==> src/rtl/mod13_ctrl_pkg.sv <==
// Shared types and constants for the mod-13 counter command sequencer.
// Optional wrap-count output of the sequencer is enabled by MOD13_CTRL_WRAP_CNT_EN.
package mod13_ctrl_pkg;

  localparam int MOD = 13;
  localparam int W   = 4;

  // Largest value the counter can legally hold.
  localparam logic [W-1:0] MAX_VAL = W'(MOD - 1);

  typedef enum logic [1:0] {
    OP_NOP  = 2'b00,
    OP_LOAD = 2'b01,
    OP_UP   = 2'b10,
    OP_DOWN = 2'b11
  } op_e;

  typedef enum logic [1:0] {
    S_IDLE = 2'b00,
    S_LOAD = 2'b01,
    S_RUN  = 2'b10,
    S_DONE = 2'b11
  } state_e;

  // A LOAD value is usable only if the counter could actually hold it.
  function automatic logic is_legal_load(input logic [W-1:0] arg);
    return (arg <= MAX_VAL);
  endfunction

endpackage

==> src/rtl/mod13_count_ctrl.sv <==
// Command sequencer for mod13_updown_counter.
// Takes NOP / LOAD / UP-by-N / DOWN-by-N commands over valid/ready and drives
// the counter's mode/load/data_in pins. Because the counter has no enable, it
// is held by reloading its own count whenever no command is executing.
// Optional feature macro: MOD13_CTRL_WRAP_CNT_EN adds the wrap_cnt output.
module mod13_count_ctrl
  import mod13_ctrl_pkg::*;
(
  input  logic         clk,
  input  logic         rst,        // asynchronous, active-low
  input  logic         cmd_valid,
  output logic         cmd_ready,
  input  logic [1:0]   cmd_op,
  input  logic [W-1:0] cmd_arg,
  output logic         ctr_mode,
  output logic         ctr_load,
  output logic [W-1:0] ctr_data,
  input  logic [W-1:0] ctr_count,
  output logic         busy,
  output logic         done,
  output logic         err
`ifdef MOD13_CTRL_WRAP_CNT_EN
  ,
  output logic [W-1:0] wrap_cnt
`endif
);

  state_e       r_state;
  state_e       w_state_next;
  logic [W-1:0] r_rem;
  logic [W-1:0] w_rem_next;
  logic [W-1:0] r_arg;
  logic         r_dir;      // 1 = up, 0 = down
  logic         r_err;      // latched "illegal LOAD" flag for the current command
  logic         w_accept;
  op_e          w_op;

  assign w_op      = op_e'(cmd_op);
  // rst is included so the host never sees ready while the block is in reset.
  assign cmd_ready = (r_state == S_IDLE) && rst;
  assign w_accept  = cmd_valid && cmd_ready;

  // State and remaining-step registers.
  always_ff @(posedge clk or negedge rst) begin
    if (!rst) begin
      r_state <= S_IDLE;
      r_rem   <= '0;
    end else begin
      r_state <= w_state_next;
      r_rem   <= w_rem_next;
    end
  end

  // Capture the command fields at accept; they are ignored at all other times.
  always_ff @(posedge clk or negedge rst) begin
    if (!rst) begin
      r_arg <= '0;
      r_dir <= 1'b0;
      r_err <= 1'b0;
    end else if (w_accept) begin
      r_arg <= cmd_arg;
      r_dir <= (w_op == OP_UP);
      r_err <= (w_op == OP_LOAD) && !is_legal_load(cmd_arg);
    end
  end

  // Next-state and step countdown.
  always_comb begin
    w_state_next = r_state;
    w_rem_next   = r_rem;
    case (r_state)
      S_IDLE: begin
        if (w_accept) begin
          case (w_op)
            OP_NOP:  w_state_next = S_DONE;
            OP_LOAD: w_state_next = is_legal_load(cmd_arg) ? S_LOAD : S_DONE;
            default: begin
              if (cmd_arg == '0) begin
                w_state_next = S_DONE;
              end else begin
                w_state_next = S_RUN;
                w_rem_next   = cmd_arg;
              end
            end
          endcase
        end
      end
      S_LOAD: w_state_next = S_DONE;
      S_RUN: begin
        w_rem_next = r_rem - W'(1);
        if (r_rem == W'(1)) begin
          w_state_next = S_DONE;
        end
      end
      S_DONE:  w_state_next = S_IDLE;
      default: w_state_next = S_IDLE;
    endcase
  end

  // Counter pin drive; outside LOAD/RUN the counter reloads its own value.
  always_comb begin
    ctr_load = 1'b1;
    ctr_data = ctr_count;
    ctr_mode = 1'b0;
    case (r_state)
      S_LOAD: ctr_data = r_arg;
      S_RUN: begin
        ctr_load = 1'b0;
        ctr_mode = r_dir;
      end
      default: ;
    endcase
  end

  assign busy = (r_state != S_IDLE);
  assign done = (r_state == S_DONE);
  assign err  = done && r_err;

`ifdef MOD13_CTRL_WRAP_CNT_EN
  logic [W-1:0] r_wrap_cnt;
  logic         w_wrap_hit;

  // The counter wraps on this RUN step if it sits at the end it is moving past.
  assign w_wrap_hit = r_dir ? (ctr_count == MAX_VAL) : (ctr_count == '0);

  // Count wraps during RUN, saturating; cleared when the next command is taken.
  always_ff @(posedge clk or negedge rst) begin
    if (!rst) begin
      r_wrap_cnt <= '0;
    end else if (w_accept) begin
      r_wrap_cnt <= '0;
    end else if ((r_state == S_RUN) && w_wrap_hit && (r_wrap_cnt != '1)) begin
      r_wrap_cnt <= r_wrap_cnt + W'(1);
    end
  end

  assign wrap_cnt = r_wrap_cnt;
`endif

endmodule

==> config.mk <==
export PLATFORM = asap7
export DESIGN_NAME = mod13_count_ctrl
export DESIGN_NICKNAME = d
export VERILOG_FILES = /design/src/rtl/mod13_ctrl_pkg.sv /design/src/rtl/mod13_count_ctrl.sv
export SDC_FILE = /design/constraint.sdc
export NUM_CORES = 1
export LEC_CHECK = 0
export BUFFER_PORTS_ARGS = -buffer_cell BUFx2_ASAP7_75t_R
export CORE_UTILIZATION = 45
export CORNER = TC
export CTS_CLUSTER_SIZE = 14
export DETAILED_ROUTE_END_ITERATION = 8
export PLACE_DENSITY = 0.71
export SLEW_MARGIN = 10
export SYNTH_ARGS = -nofsm -noshare
export SYNTH_HDL_FRONTEND = slang
export SYNTH_SLANG_ARGS = --single-unit
==> constraint.sdc <==
# times in ps, capacitances in fF
create_clock -name clk -period 250 [get_ports clk]
set_input_delay 0 -clock clk [delete_from_list [all_inputs] [get_ports clk]]
set_output_delay 0 -clock clk [all_outputs]
set_load 1 [all_outputs]
-- Word level (Yosys, flattened, before mapping)
Index checks and enable logic that the tools add are counted.
- latch bits: 0
- output and inout port bits: 10
- bits in writable memories: 0
- memories kept: 0
- register bits: 12
- bits of input ports: 13
- logic and storage cells: 43
- bits in read-only memories: 0
- $mul: 0
- shifts and indexed selects: 0
- equality and inequality tests: 10
- add/sub/neg operators: 1
- reductions and logical operators: 13
- mux-type cells: 13
- order comparisons: 1
- div/mod/pow operators: 0
- bitwise operators: 0
- operators by type and width (kind ; count):
    4-bit 2-to-1 mux ; 4
    2-bit != test, second input constant ; 4
    2-bit one-hot mux with 4 select lines ; 1
    4-bit one-hot mux with 2 select lines ; 1
    2-bit == test, second input constant ; 3
    2-bit 2-to-1 mux ; 3
    2-bit by 1-bit == test with 1-bit output, second input constant ; 2
    4-bit by 1-bit == test with 1-bit output, second input constant ; 1
    4-bit less-or-equal comparator, second input constant ; 1
    1-bit logical AND ; 4
    2-bit logical NOT ; 2
    4-bit logical NOT ; 1
    2-bit one-hot mux with 2 select lines ; 1
    4-bit AND reduction ; 1
    2-bit nonzero test ; 2
    4-bit by 1-bit subtractor with 4-bit output, second input constant ; 1
    1-bit 2-to-1 mux ; 3
    2-bit AND reduction ; 1
    2-bit OR reduction ; 1
    1-bit logical NOT ; 1

-- Longest topological paths before layout
Gate-level depths: netlist of run 1.
- depth in word-level cells: 5
- gate-level depth with buffers: 6

-- Worst setup path after synthesis of run 1
OpenSTA, ideal clock, no wires.
- kind: register to register
- start: register r_state[1]
- end: register r_rem[2]
- stages on the path, launching flop included: 6
- data required time: 228.3 ps
- clock period less this slack: 202.2 ps
- slack: 47.8 ps
- path buffers: 1
- arrival time: 180.5 ps
- cell sequence: DFFASRHQNx1 -> BUFx6f -> INVx3 -> AND4x1 -> AO22x1 -> AO32x1
- longest elaborated chain between the ends: 5
- elaborated cells on any way between the ends: 10
- those cells by class: eq/ne (4); mux (1); reduce/logical (5)
- ends and longest elaborated chain (what ; line ; source):
    start: declaration ; mod13_count_ctrl.sv:28 ; state_e r_state;
    start signal: assignment ; mod13_count_ctrl.sv:49 ; r_state <= w_state_next;
    2-bit logical NOT ; mod13_count_ctrl.sv:40, mod13_count_ctrl.sv:71 ;
    1-bit logical AND ; mod13_count_ctrl.sv:40 ; assign cmd_ready = (r_state == S_IDLE) && rst;
    1-bit logical AND ; mod13_count_ctrl.sv:41 ; assign w_accept = cmd_valid && cmd_ready;
    2-bit != test (no line) ; - ;
    4-bit AND reduction (no line) ; - ;
    end signal: assignment ; mod13_count_ctrl.sv:50 ; r_rem <= w_rem_next;
    end: declaration ; mod13_count_ctrl.sv:30 ; logic [W-1:0] r_rem;
Parallel ways exist; a longest one is shown, timed or not.
A chain may end at the register's enable or synchronous reset.

-- Worst setup path after layout of run 1
- start: register r_state[1]
- end: register r_dir
- longest elaborated chain between the ends: 3
- ends and longest elaborated chain (what ; line ; source):
    2-bit logical NOT ; mod13_count_ctrl.sv:40 ;
    1-bit logical AND ; mod13_count_ctrl.sv:40 ;
    1-bit logical AND ; mod13_count_ctrl.sv:41 ;
    end signal: assignment ; mod13_count_ctrl.sv:62 ; r_dir <= (w_op == OP_UP);
    end: declaration ; mod13_count_ctrl.sv:33 ; logic r_dir;
Every way passes these cells.

==> flow_summary.toml, run 1 <==
[sta]
hold_viol = 0
finClkSkew_ps = 2.97
finalWorstSetupSlack_ps = 15.4
slew_headroom_pct = 76.3
worstMarginPinSlew_ps = 75.8
clock.fmax_mhz = 4260
finalMaxSlewViolations = 0
rsz0062_at_grt = "false"
setup_tns_ps = 0
setup_violations = 0
period_share_pct = 93.8
post-route-min-period_ps = 235

[setup_path]
worstSetupPathType = "register to register"
crit_path_end_kind = "register"
crit_required_ps = 275
cp_max_fo = 6
crit_slowest_cell = "DFFASRHQNx1"
worstPathCellList = "AND4x2 -> INVx2 -> OR3x1 -> BUFx2 -> OAI21x1"
worst-path-buf-inv = 2
crit_path_start_kind = "register"
critPathMaxStageDelay_ps = 90
path_delay_family = "flip-flops"
crit_arrival_ps = 260

[cts]
worstSkewPairLatency_ps = 40
cts_tree = "built"
numCtsBuffers = 3
htreeDepth = 1
clkTransAtPathRegs_ps = 22
cts.sinks = 12
cts-root-buf = "BUFx2"
clockBufferDepth = 2

[die]
start_util_pct = 48.0
ios = 23
die_w_um = 6.85
coreArea_um2 = 22.1
rows = 17
die_h_um = 6.85
die-area_um2 = 46.9

[route]
drt-vias-per-instance = 5.98
wl_m2_um = 88
wl_m3_um = 113
ant_nets = 0
drt_iter0_drc = 10
drtPass1Iterations = 2
wirelength_um = 235
via_count = 981
drcViolationCount = 0
routed-wl-m4_um = 20
wire_per_inst_um = 1.43

[global_route]
overflow = 0
grt_max_degree = 13
grt_pass1_wl_um = 406
grt_pass1_vias = 942
grtUsageTotal_pct = 6.43

[power_and_ir_drop]
p_int_w = 0.000196
power_density_nw_per_um2 = 21600
switchingPower_w = 0.000130
p_leak_nw = 10.2
seq_power_share_pct = 37.9
p_total_w = 0.000326
ir_worst_vdd_v = 0.00718
comb_power_share_pct = 52.8
sw_frac_of_total_pct = 39.9
p_clk_share_pct = 9.3

[synth]
ys_ff_latch = 12
netlist_area_um2 = 10.6
synthArstFlopShare_pct = 100
syn_avg_cell_area_um2 = 0.136
seq_area_frac_synth_pct = 43.0
synth_cells = 78
synth_top_area_share_pct = 43.0
synthDistinctLibCells = 28
ys_dominant_reg_cell = "DFFASRHQNx1"
yosysWarnings = 1
synth_common_cells = "AO21x1, DFFASRHQNx1, NOR2x1"
synthTopCellsByArea = "DFFASRHQNx1, AO21x1, NOR2x1, AOI21x1, INVx1"
synth_top_area_cell = "DFFASRHQNx1"

[layout]
layout-drive-gt1-share_pct = 41.5
antenna_cells = 0
nets = 145
instances_no_fill = 164
area_growth_pct = 42.3

[placement]
dp_slack_ps = 29.8
dp.cells = 146
hpwl_um = 176
port-buffer-count = 22
gp_congestion = 0.484

[worst_hold_path]
min_path_type = "input pin to register"

[run_status]
status = "completed"

[flow_run]
maxCapViolCount = 0
-- metrics by stage --
step / utilization, % / area, um^2 / hold slack, ps
floorplan: - / 11.1 / -21.2
global placement: 61.9 / 13.7 / 8.87
detailed placement: 61.9 / 13.7 / 9.56
CTS: 67.5 / 14.9 / 0.147
global route: 68.3 / 15.1 / 0.161
finish: 68.3 / 15.1 / 1.02
-- worst reg2reg max path: cells and delay by family (launching register included) --
kind	cells	stage delay, ps
AND/OR/NAND/NOR	2	88
AO/OA/AOI/OAI	1	7
buffers and inverters	2	34
flip-flops	1	90
-- cell type report --
class	instances	area (um^2)
tie	12	0.525
timing repair buffer	41	3.08
clock buffer	3	0.219
tap	34	0.991
fill	147	7.00
multi-input combinational	51	5.15
inverter	11	0.554
sequential	12	4.55
-- path summary, 6_finish.rpt --
| check | start | endpoint | slack (ps) | cells after the start |
|---|---|---|---|---|
| max | r_state[1] | r_dir | 15 | 5 |
| min | cmd_arg[0] | r_arg[0] | 1 | 3 |
| max reg2reg | r_state[1] | r_dir | 15 | 5 |
| min reg2reg | r_dir | r_dir | 60 | 1 |
| max in group asynchronous | rst | r_arg[2] | 215 | 4 |
| min in group asynchronous | rst | r_err | 12 | 4 |
-- power by group through the flow --
| stage | clock network, W | logic (W) | registers [W] |
|---|---|---|---|
| floorplan | 0 | 0.000130 | 0.000118 |
| global placement | 0 | 0.000158 | 0.000124 |
| detailed placement | 0 | 0.000160 | 0.000125 |
| CTS | 0.0000310 | 0.000165 | 0.000124 |
| global route | 0.0000327 | 0.000180 | 0.000125 |
| finish | 0.0000304 | 0.000172 | 0.000123 |
-- placed cells by master, fill, tap and decap left out, drive strengths merged --
master / netlist / layout
BUF: 3 / 44
AO21: 12 / 12
DFFASRHQN: 12 / 12
TIEHI: 1 / 12
INV: 11 / 11
NOR2: 10 / 10
AND4: 4 / 4
OR3: 3 / 3
AOI21: 3 / 3
NAND2: 3 / 3
AO22: 3 / 3
AND5: 2 / 2
AO32: 2 / 2
AND2: 1 / 1
AND3: 1 / 1
OR4: 1 / 1
OR2: 1 / 1
OAI22: 1 / 1
OA211: 1 / 1
OA21: 1 / 1
OAI21: 1 / 1
AO221: 1 / 1
-- cells by family after synthesis --
group	share of synthesized area, %
AOI/OAI and AO/OA	25.2
DFF	43.0
other	0.413
and+or+nand+nor	22.9
buffers and inverters	8.54
-- flip-flops by register name, summed over array words and instances, names as in the netlist --
register / cells
r_arg: 4
r_rem: 4
r_state: 2
r_dir: 1
r_err: 1
-- layer usage --
layer,track usage (%),up-vias,part of all wire (%)
M4,1.63,17,8.5
M2,13.8,523,37
M6,0,0,0
M3,12.8,74,48
M7,0,-,0
M1,-,367,-
M5,3.24,0,5.1
-- repair_timing --
action                     in CTS  in global routing
resized for setup               1                  0
setup buffers                   0                  2
setup endpoints to repair       4                  2
hold endpoints to repair       19                  0
hold buffers                   13                  0
No activity file was read; power rests on OpenSTA's default activity.
==> run 2, diff against run 1 <==
--- a/config.mk
+++ b/config.mk
@@ -10,7 +10,7 @@
 export CORNER = TC
 export CTS_CLUSTER_SIZE = 14
 export DETAILED_ROUTE_END_ITERATION = 8
-export PLACE_DENSITY = 0.71
+export PLACE_DENSITY_LB_ADDON = 0.15
 export SLEW_MARGIN = 10
 export SYNTH_ARGS = -nofsm -noshare
 export SYNTH_HDL_FRONTEND = slang
==> run 2 against run 1 <==
Effect of this change: sequential share of layout area is 0.66 points lower; core utilization is 1.5 points higher; via count fell by 1.0%; first-iteration DRC count rose by 110%; sequential cell count did not move; power increased by 5.7%; maximum frequency up 1.5%; clock power grew 50%; global-route usage grew 0.21 points; setup slack improved by 3.5 ps; critical path type is now register to output port; largest power group unchanged.
==> flow_summary.toml, run 2 (synthesized netlist as in run 1, its figures left out) <==
[sta]
rsz0062_at_grt = "false"
hold_viol = 0
finClkSkew_ps = 2.87
clock.fmax_mhz = 4330
post-route-min-period_ps = 231
period_share_pct = 92.5
setup_tns_ps = 0
slew_headroom_pct = 83.0
setup_violations = 0
worstMarginPinSlew_ps = 54.4
finalMaxSlewViolations = 0

[layout]
area_growth_pct = 45.5
instances_no_fill = 167
mostFrequentLayoutCell = "BUFx2"
mostFrequentLayoutCells = "BUFx2, AO21x1, DFFASRHQNx1, TIEHIx1, NOR2x1"
nets = 147
fillers = 116
layout-drive-gt1-share_pct = 42.9
final_util_pct = 69.8
top_regs = "r_arg x4, r_rem x4, r_state x2"
antenna_cells = 0

[route]
wire_per_inst_um = 1.46
drtPass1Iterations = 2
drcViolationCount = 0
via_count = 971
wirelength_um = 243
drt-vias-per-instance = 5.81
ant_nets = 0
drt_iter0_drc = 21

[die]
coreArea_um2 = 22.1
ios = 23
die-area_um2 = 46.9
die_h_um = 6.85
die_w_um = 6.85
rows = 17
start_util_pct = 48.0

[global_route]
grt_pass1_vias = 958
m2_usage_pct = 13.5
grt_pass1_wl_um = 414
grtUsageTotal_pct = 6.64
grt_max_degree = 13
grt.m4_usage_pct = 1.97
use_m3_pct = 13.2
overflow = 0
busiest_layer = "M2"

[setup_path]
worstPathCellList = "BUFx3 -> BUFx3 -> AND2x2 -> INVx3 -> NOR2x1 -> BUFx2"
crit_required_ps = 250
crit_arrival_ps = 231
critPathMaxStageDelay_ps = 68
crit_path_start_kind = "register"
cpMostUsedCell = "BUFx3"
cp_max_fo = 5
worstSetupPathType = "register to output port"
crit_path_end_kind = "output port"
crit_slowest_cell = "DFFASRHQNx1"

[run_status]
status = "completed"

[power_and_ir_drop]
p_total_w = 0.000344
p_clk_share_pct = 13.3
switchingPower_w = 0.000133
seq_power_share_pct = 34.2
ir_worst_vdd_v = 0.00827
comb_power_share_pct = 52.5
p_int_w = 0.000212
power_density_nw_per_um2 = 22400
sw_frac_of_total_pct = 38.5
p_leak_nw = 10.6

[cts]
clkTransAtPathRegs_ps = 25
numCtsBuffers = 3
cts_tree = "built"
cts.sinks = 12
worstSkewPairLatency_ps = 42
cts-root-buf = "BUFx2"
clockBufferDepth = 2
htreeDepth = 1

[flow_run]
maxCapViolCount = 0

[placement]
hpwl_um = 175
dp.cells = 146
port-buffer-count = 22
gp_congestion = 0.494

[worst_hold_path]
min_path_type = "input pin to register"
run 2: cell types whose count changed in the layout (fill, tap and decap cells not counted), sizes merged:
cell,change
BUF,+3
run 2: metal layers:
layer	up-vias	routed length, um
M7	-	0
M6	0	0
M5	0	18
M4	27	16
M3	76	122
M2	496	84
M1	372	-
run 2: power groups by stage:
| stage | sequential (W) | clock (W) | combinational [W] |
|---|---|---|---|
| 5_1_grt | 0.000120 | 0.0000471 | 0.000189 |
| 4_1_cts | 0.000118 | 0.0000456 | 0.000180 |
| 3_5_place_dp | 0.000126 | 0 | 0.000157 |
| 6_report | 0.000118 | 0.0000456 | 0.000181 |
| 3_3_place_gp | 0.000126 | 0 | 0.000155 |
| 2_1_floorplan | 0.000118 | 0 | 0.000130 |
run 2: path summary, 6_finish.rpt:
path                                 start        to  slack (ps)  depth (start not counted)
worst max-delay path            r_state[0]  ctr_mode          19                          6
worst min-delay path            cmd_arg[1]  r_arg[1]           1                          3
worst max register to register  r_state[1]     r_dir          24                          6
worst min register to register       r_dir     r_dir          59                          1
max in group asynchronous              rst  r_rem[0]         217                          4
min in group asynchronous              rst     r_dir          11                          4
run 2: cell type report:
type | count | area [um^2] | area share [%]
inverter | 11 | 0.554 | 3.60
timing repair buffer | 43 | 3.24 | 21.0
tie | 12 | 0.525 | 3.41
sequential | 12 | 4.55 | 29.5
clock buffer | 4 | 0.394 | 2.56
tap | 34 | 0.991 | 6.44
multi-input combinational | 51 | 5.15 | 33.4
run 2: critical path, delay by kind of cell (launching register included):
family / cells / cell delay, ps
flops: 1 / 68
simple gates: 2 / 38
buf+inv: 4 / 82
run 2: timing repair:
item | CTS | global route
setup buffers | 3 | 0
endpoints found under the hold margin | 19 | 0
endpoints found under the setup margin | 4 | 0
gates resized for setup | 1 | 0
hold buffers | 14 | 0
run 2: per-stage QoR:
step	hold slack (ps)	area [um^2]	setup slack, ps
after floorplan	-21.2	11.1	47.8
after global placement	8.53	13.7	30.0
after detailed placement	8.50	13.7	24.4
after CTS	0.438	15.4	20.3
after global routing	0.0286	15.4	13.5
final	1.20	15.4	18.9
==> run 3, diff against run 2 <==
--- a/config.mk
+++ b/config.mk
@@ -11,6 +11,7 @@
 export CTS_CLUSTER_SIZE = 14
 export DETAILED_ROUTE_END_ITERATION = 8
 export PLACE_DENSITY_LB_ADDON = 0.15
+export REMOVE_ABC_BUFFERS = 1
 export SLEW_MARGIN = 10
 export SYNTH_ARGS = -nofsm -noshare
 export SYNTH_HDL_FRONTEND = slang
==> run 3 against run 2 <==
Effect of this change: core utilization shrank 0.066 points; clock skew up 0.45 ps; count of clock-buffer cells in the layout unchanged; register-to-register slack barely moved; combinational power shrank 3%; sequential cell count stayed put; wire length fell by 4.1%; clock power decreased by 3%; critical path depth decreased by 1; power fell by 1.7%; hold slack improved by 3.7 ps; critical endpoint is now ctr_data[0]; largest cell class unchanged; largest power group unchanged.
==> flow_summary.toml, run 3 (synthesized netlist as in run 1, its figures left out) <==
[worst_hold_path]
hold_start = "cmd_valid"
min_path_type = "input pin to register"
min_to = "r_rem[0]"
min_delay_path_depth = 4

[sta]
clock.fmax_mhz = 4230
hold_viol = 0
post-route-min-period_ps = 236
worstMarginPinSlew_ps = 55.0
rsz0062_at_grt = "false"
setup_violations = 0
setup_tns_ps = 0
period_share_pct = 94.6
finalMaxSlewViolations = 0
finClkSkew_ps = 3.32
slew_headroom_pct = 82.8

[placement]
port-buffer-count = 22
hpwl_um = 170
gp_congestion = 0.483

[layout]
area_growth_pct = 45.3
fillers = 117
layout-drive-gt1-share_pct = 42.9
mostFrequentLayoutCells = "BUFx2, AO21x1, DFFASRHQNx1, TIEHIx1, NOR2x1"
top_regs = "r_arg x4, r_rem x4, r_state x2"
antenna_cells = 0
nets = 147
mostFrequentLayoutCell = "BUFx2"

[power_and_ir_drop]
power_density_nw_per_um2 = 22000
p_leak_nw = 10.6
ir_worst_vdd_v = 0.00758
p_total_w = 0.000339

[setup_path]
critPathLaunch = "r_state[1]"
cp_max_fo = 8
crit_path_end_kind = "output port"
r2r_start = "r_state[0]"
regToRegSetupSlack_ps = 23
worstSetupPathType = "register to output port"
r2r_cells = 6
r2r-end = "r_dir"
crit_path_start_kind = "register"
crit_arrival_ps = 236
crit_required_ps = 250

[route]
wl_m3_um = 108
drt-vias-per-instance = 5.77
via_count = 963
drcViolationCount = 0
drt_iter0_drc = 13
wire_per_inst_um = 1.40
ant_nets = 0
wirelength_um = 233
routed-wl-m4_um = 30
drtPass1Iterations = 2
wl_m2_um = 84

[flow_run]
maxCapViolCount = 0

[cts]
clkTransAtPathRegs_ps = 24
cts.sinks = 12
numCtsBuffers = 3
clockBufferDepth = 2
htreeDepth = 1
cts-root-buf = "BUFx2"
worstSkewPairLatency_ps = 41
cts_tree = "built"

[global_route]
grtUsageTotal_pct = 6.55
grt_pass1_wl_um = 409
overflow = 0
grt_max_degree = 13
grt_pass1_vias = 901

[die]
die_w_um = 6.85
ios = 23
rows = 17
die-area_um2 = 46.9
die_h_um = 6.85
coreArea_um2 = 22.1
start_util_pct = 48.0

[run_status]
status = "completed"
[run 3: worst max-delay path by stage]
stage / depth (start not counted) / end / slack, ps
6_report: 5 / ctr_data[0] / 14
3_3_place_gp: 3 / r_state[0] / 43
4_1_cts: 5 / ctr_data[0] / 8
3_5_place_dp: 3 / r_state[0] / 39
5_1_grt: 5 / ctr_data[3] / 2
2_1_floorplan: 4 / r_dir / 7
[run 3: layout make-up]
type | instances | area (um^2) | share of cell area (%)
clock buffer | 4 | 0.394 | 2.56
inverter | 11 | 0.554 | 3.60
multi-input combinational | 51 | 5.15 | 33.5
sequential | 12 | 4.55 | 29.6
tap | 34 | 0.991 | 6.45
tie | 12 | 0.525 | 3.41
timing repair buffer | 43 | 3.22 | 20.9
[run 3: worst max-delay path, cell delays in order, from the launching register on]
cell and delay, ps:
DFFASRHQNx1 75, BUFx3 36, NAND2x2 26, NOR2x1 15, AO21x1 23, BUFx2 19
[run 3: layer usage]
metal / vias to the layer above / global-route usage (%) / part of all wire [%]
M1: 372 / - / -
M4: 18 / 2.66 / 13
M6: 0 / 0 / 0
M2: 485 / 15.1 / 36
M5: 0 / 2.71 / 4.3
M3: 88 / 11.9 / 46
M7: - / 0 / 0
[run 3: per-stage QoR]
step | worst slack, ps | utilization [%] | hold slack, ps | std cells | instance area, um^2
after floorplan | 6.72 | - | -21.2 | 86 | 10.7
after global placement | 42.8 | 61.9 | 8.85 | 146 | 13.7
after global routing | 1.67 | 69.7 | 3.59 | 167 | 15.4
final | 13.5 | 69.7 | 4.86 | 167 | 15.4
after CTS | 8.08 | 68.9 | 3.49 | 165 | 15.2
after detailed placement | 39.0 | 61.9 | 8.95 | 146 | 13.7
[run 3: report_power, final]
group,switching (W),internal (W),total [W]
Sequential,0.0000252,0.0000940,0.000119
Clock,0.0000189,0.0000256,0.0000444
Combinational,0.0000855,0.0000895,0.000175
Total,0.000129,0.000209,0.000339
[run 3: what timing repair did]
item                                   CTS  global route
setup endpoints to repair                4             4
endpoints found under the hold margin   20             0
gates resized for setup                  1             0
hold buffers                            15             0
setup buffers                            0             2
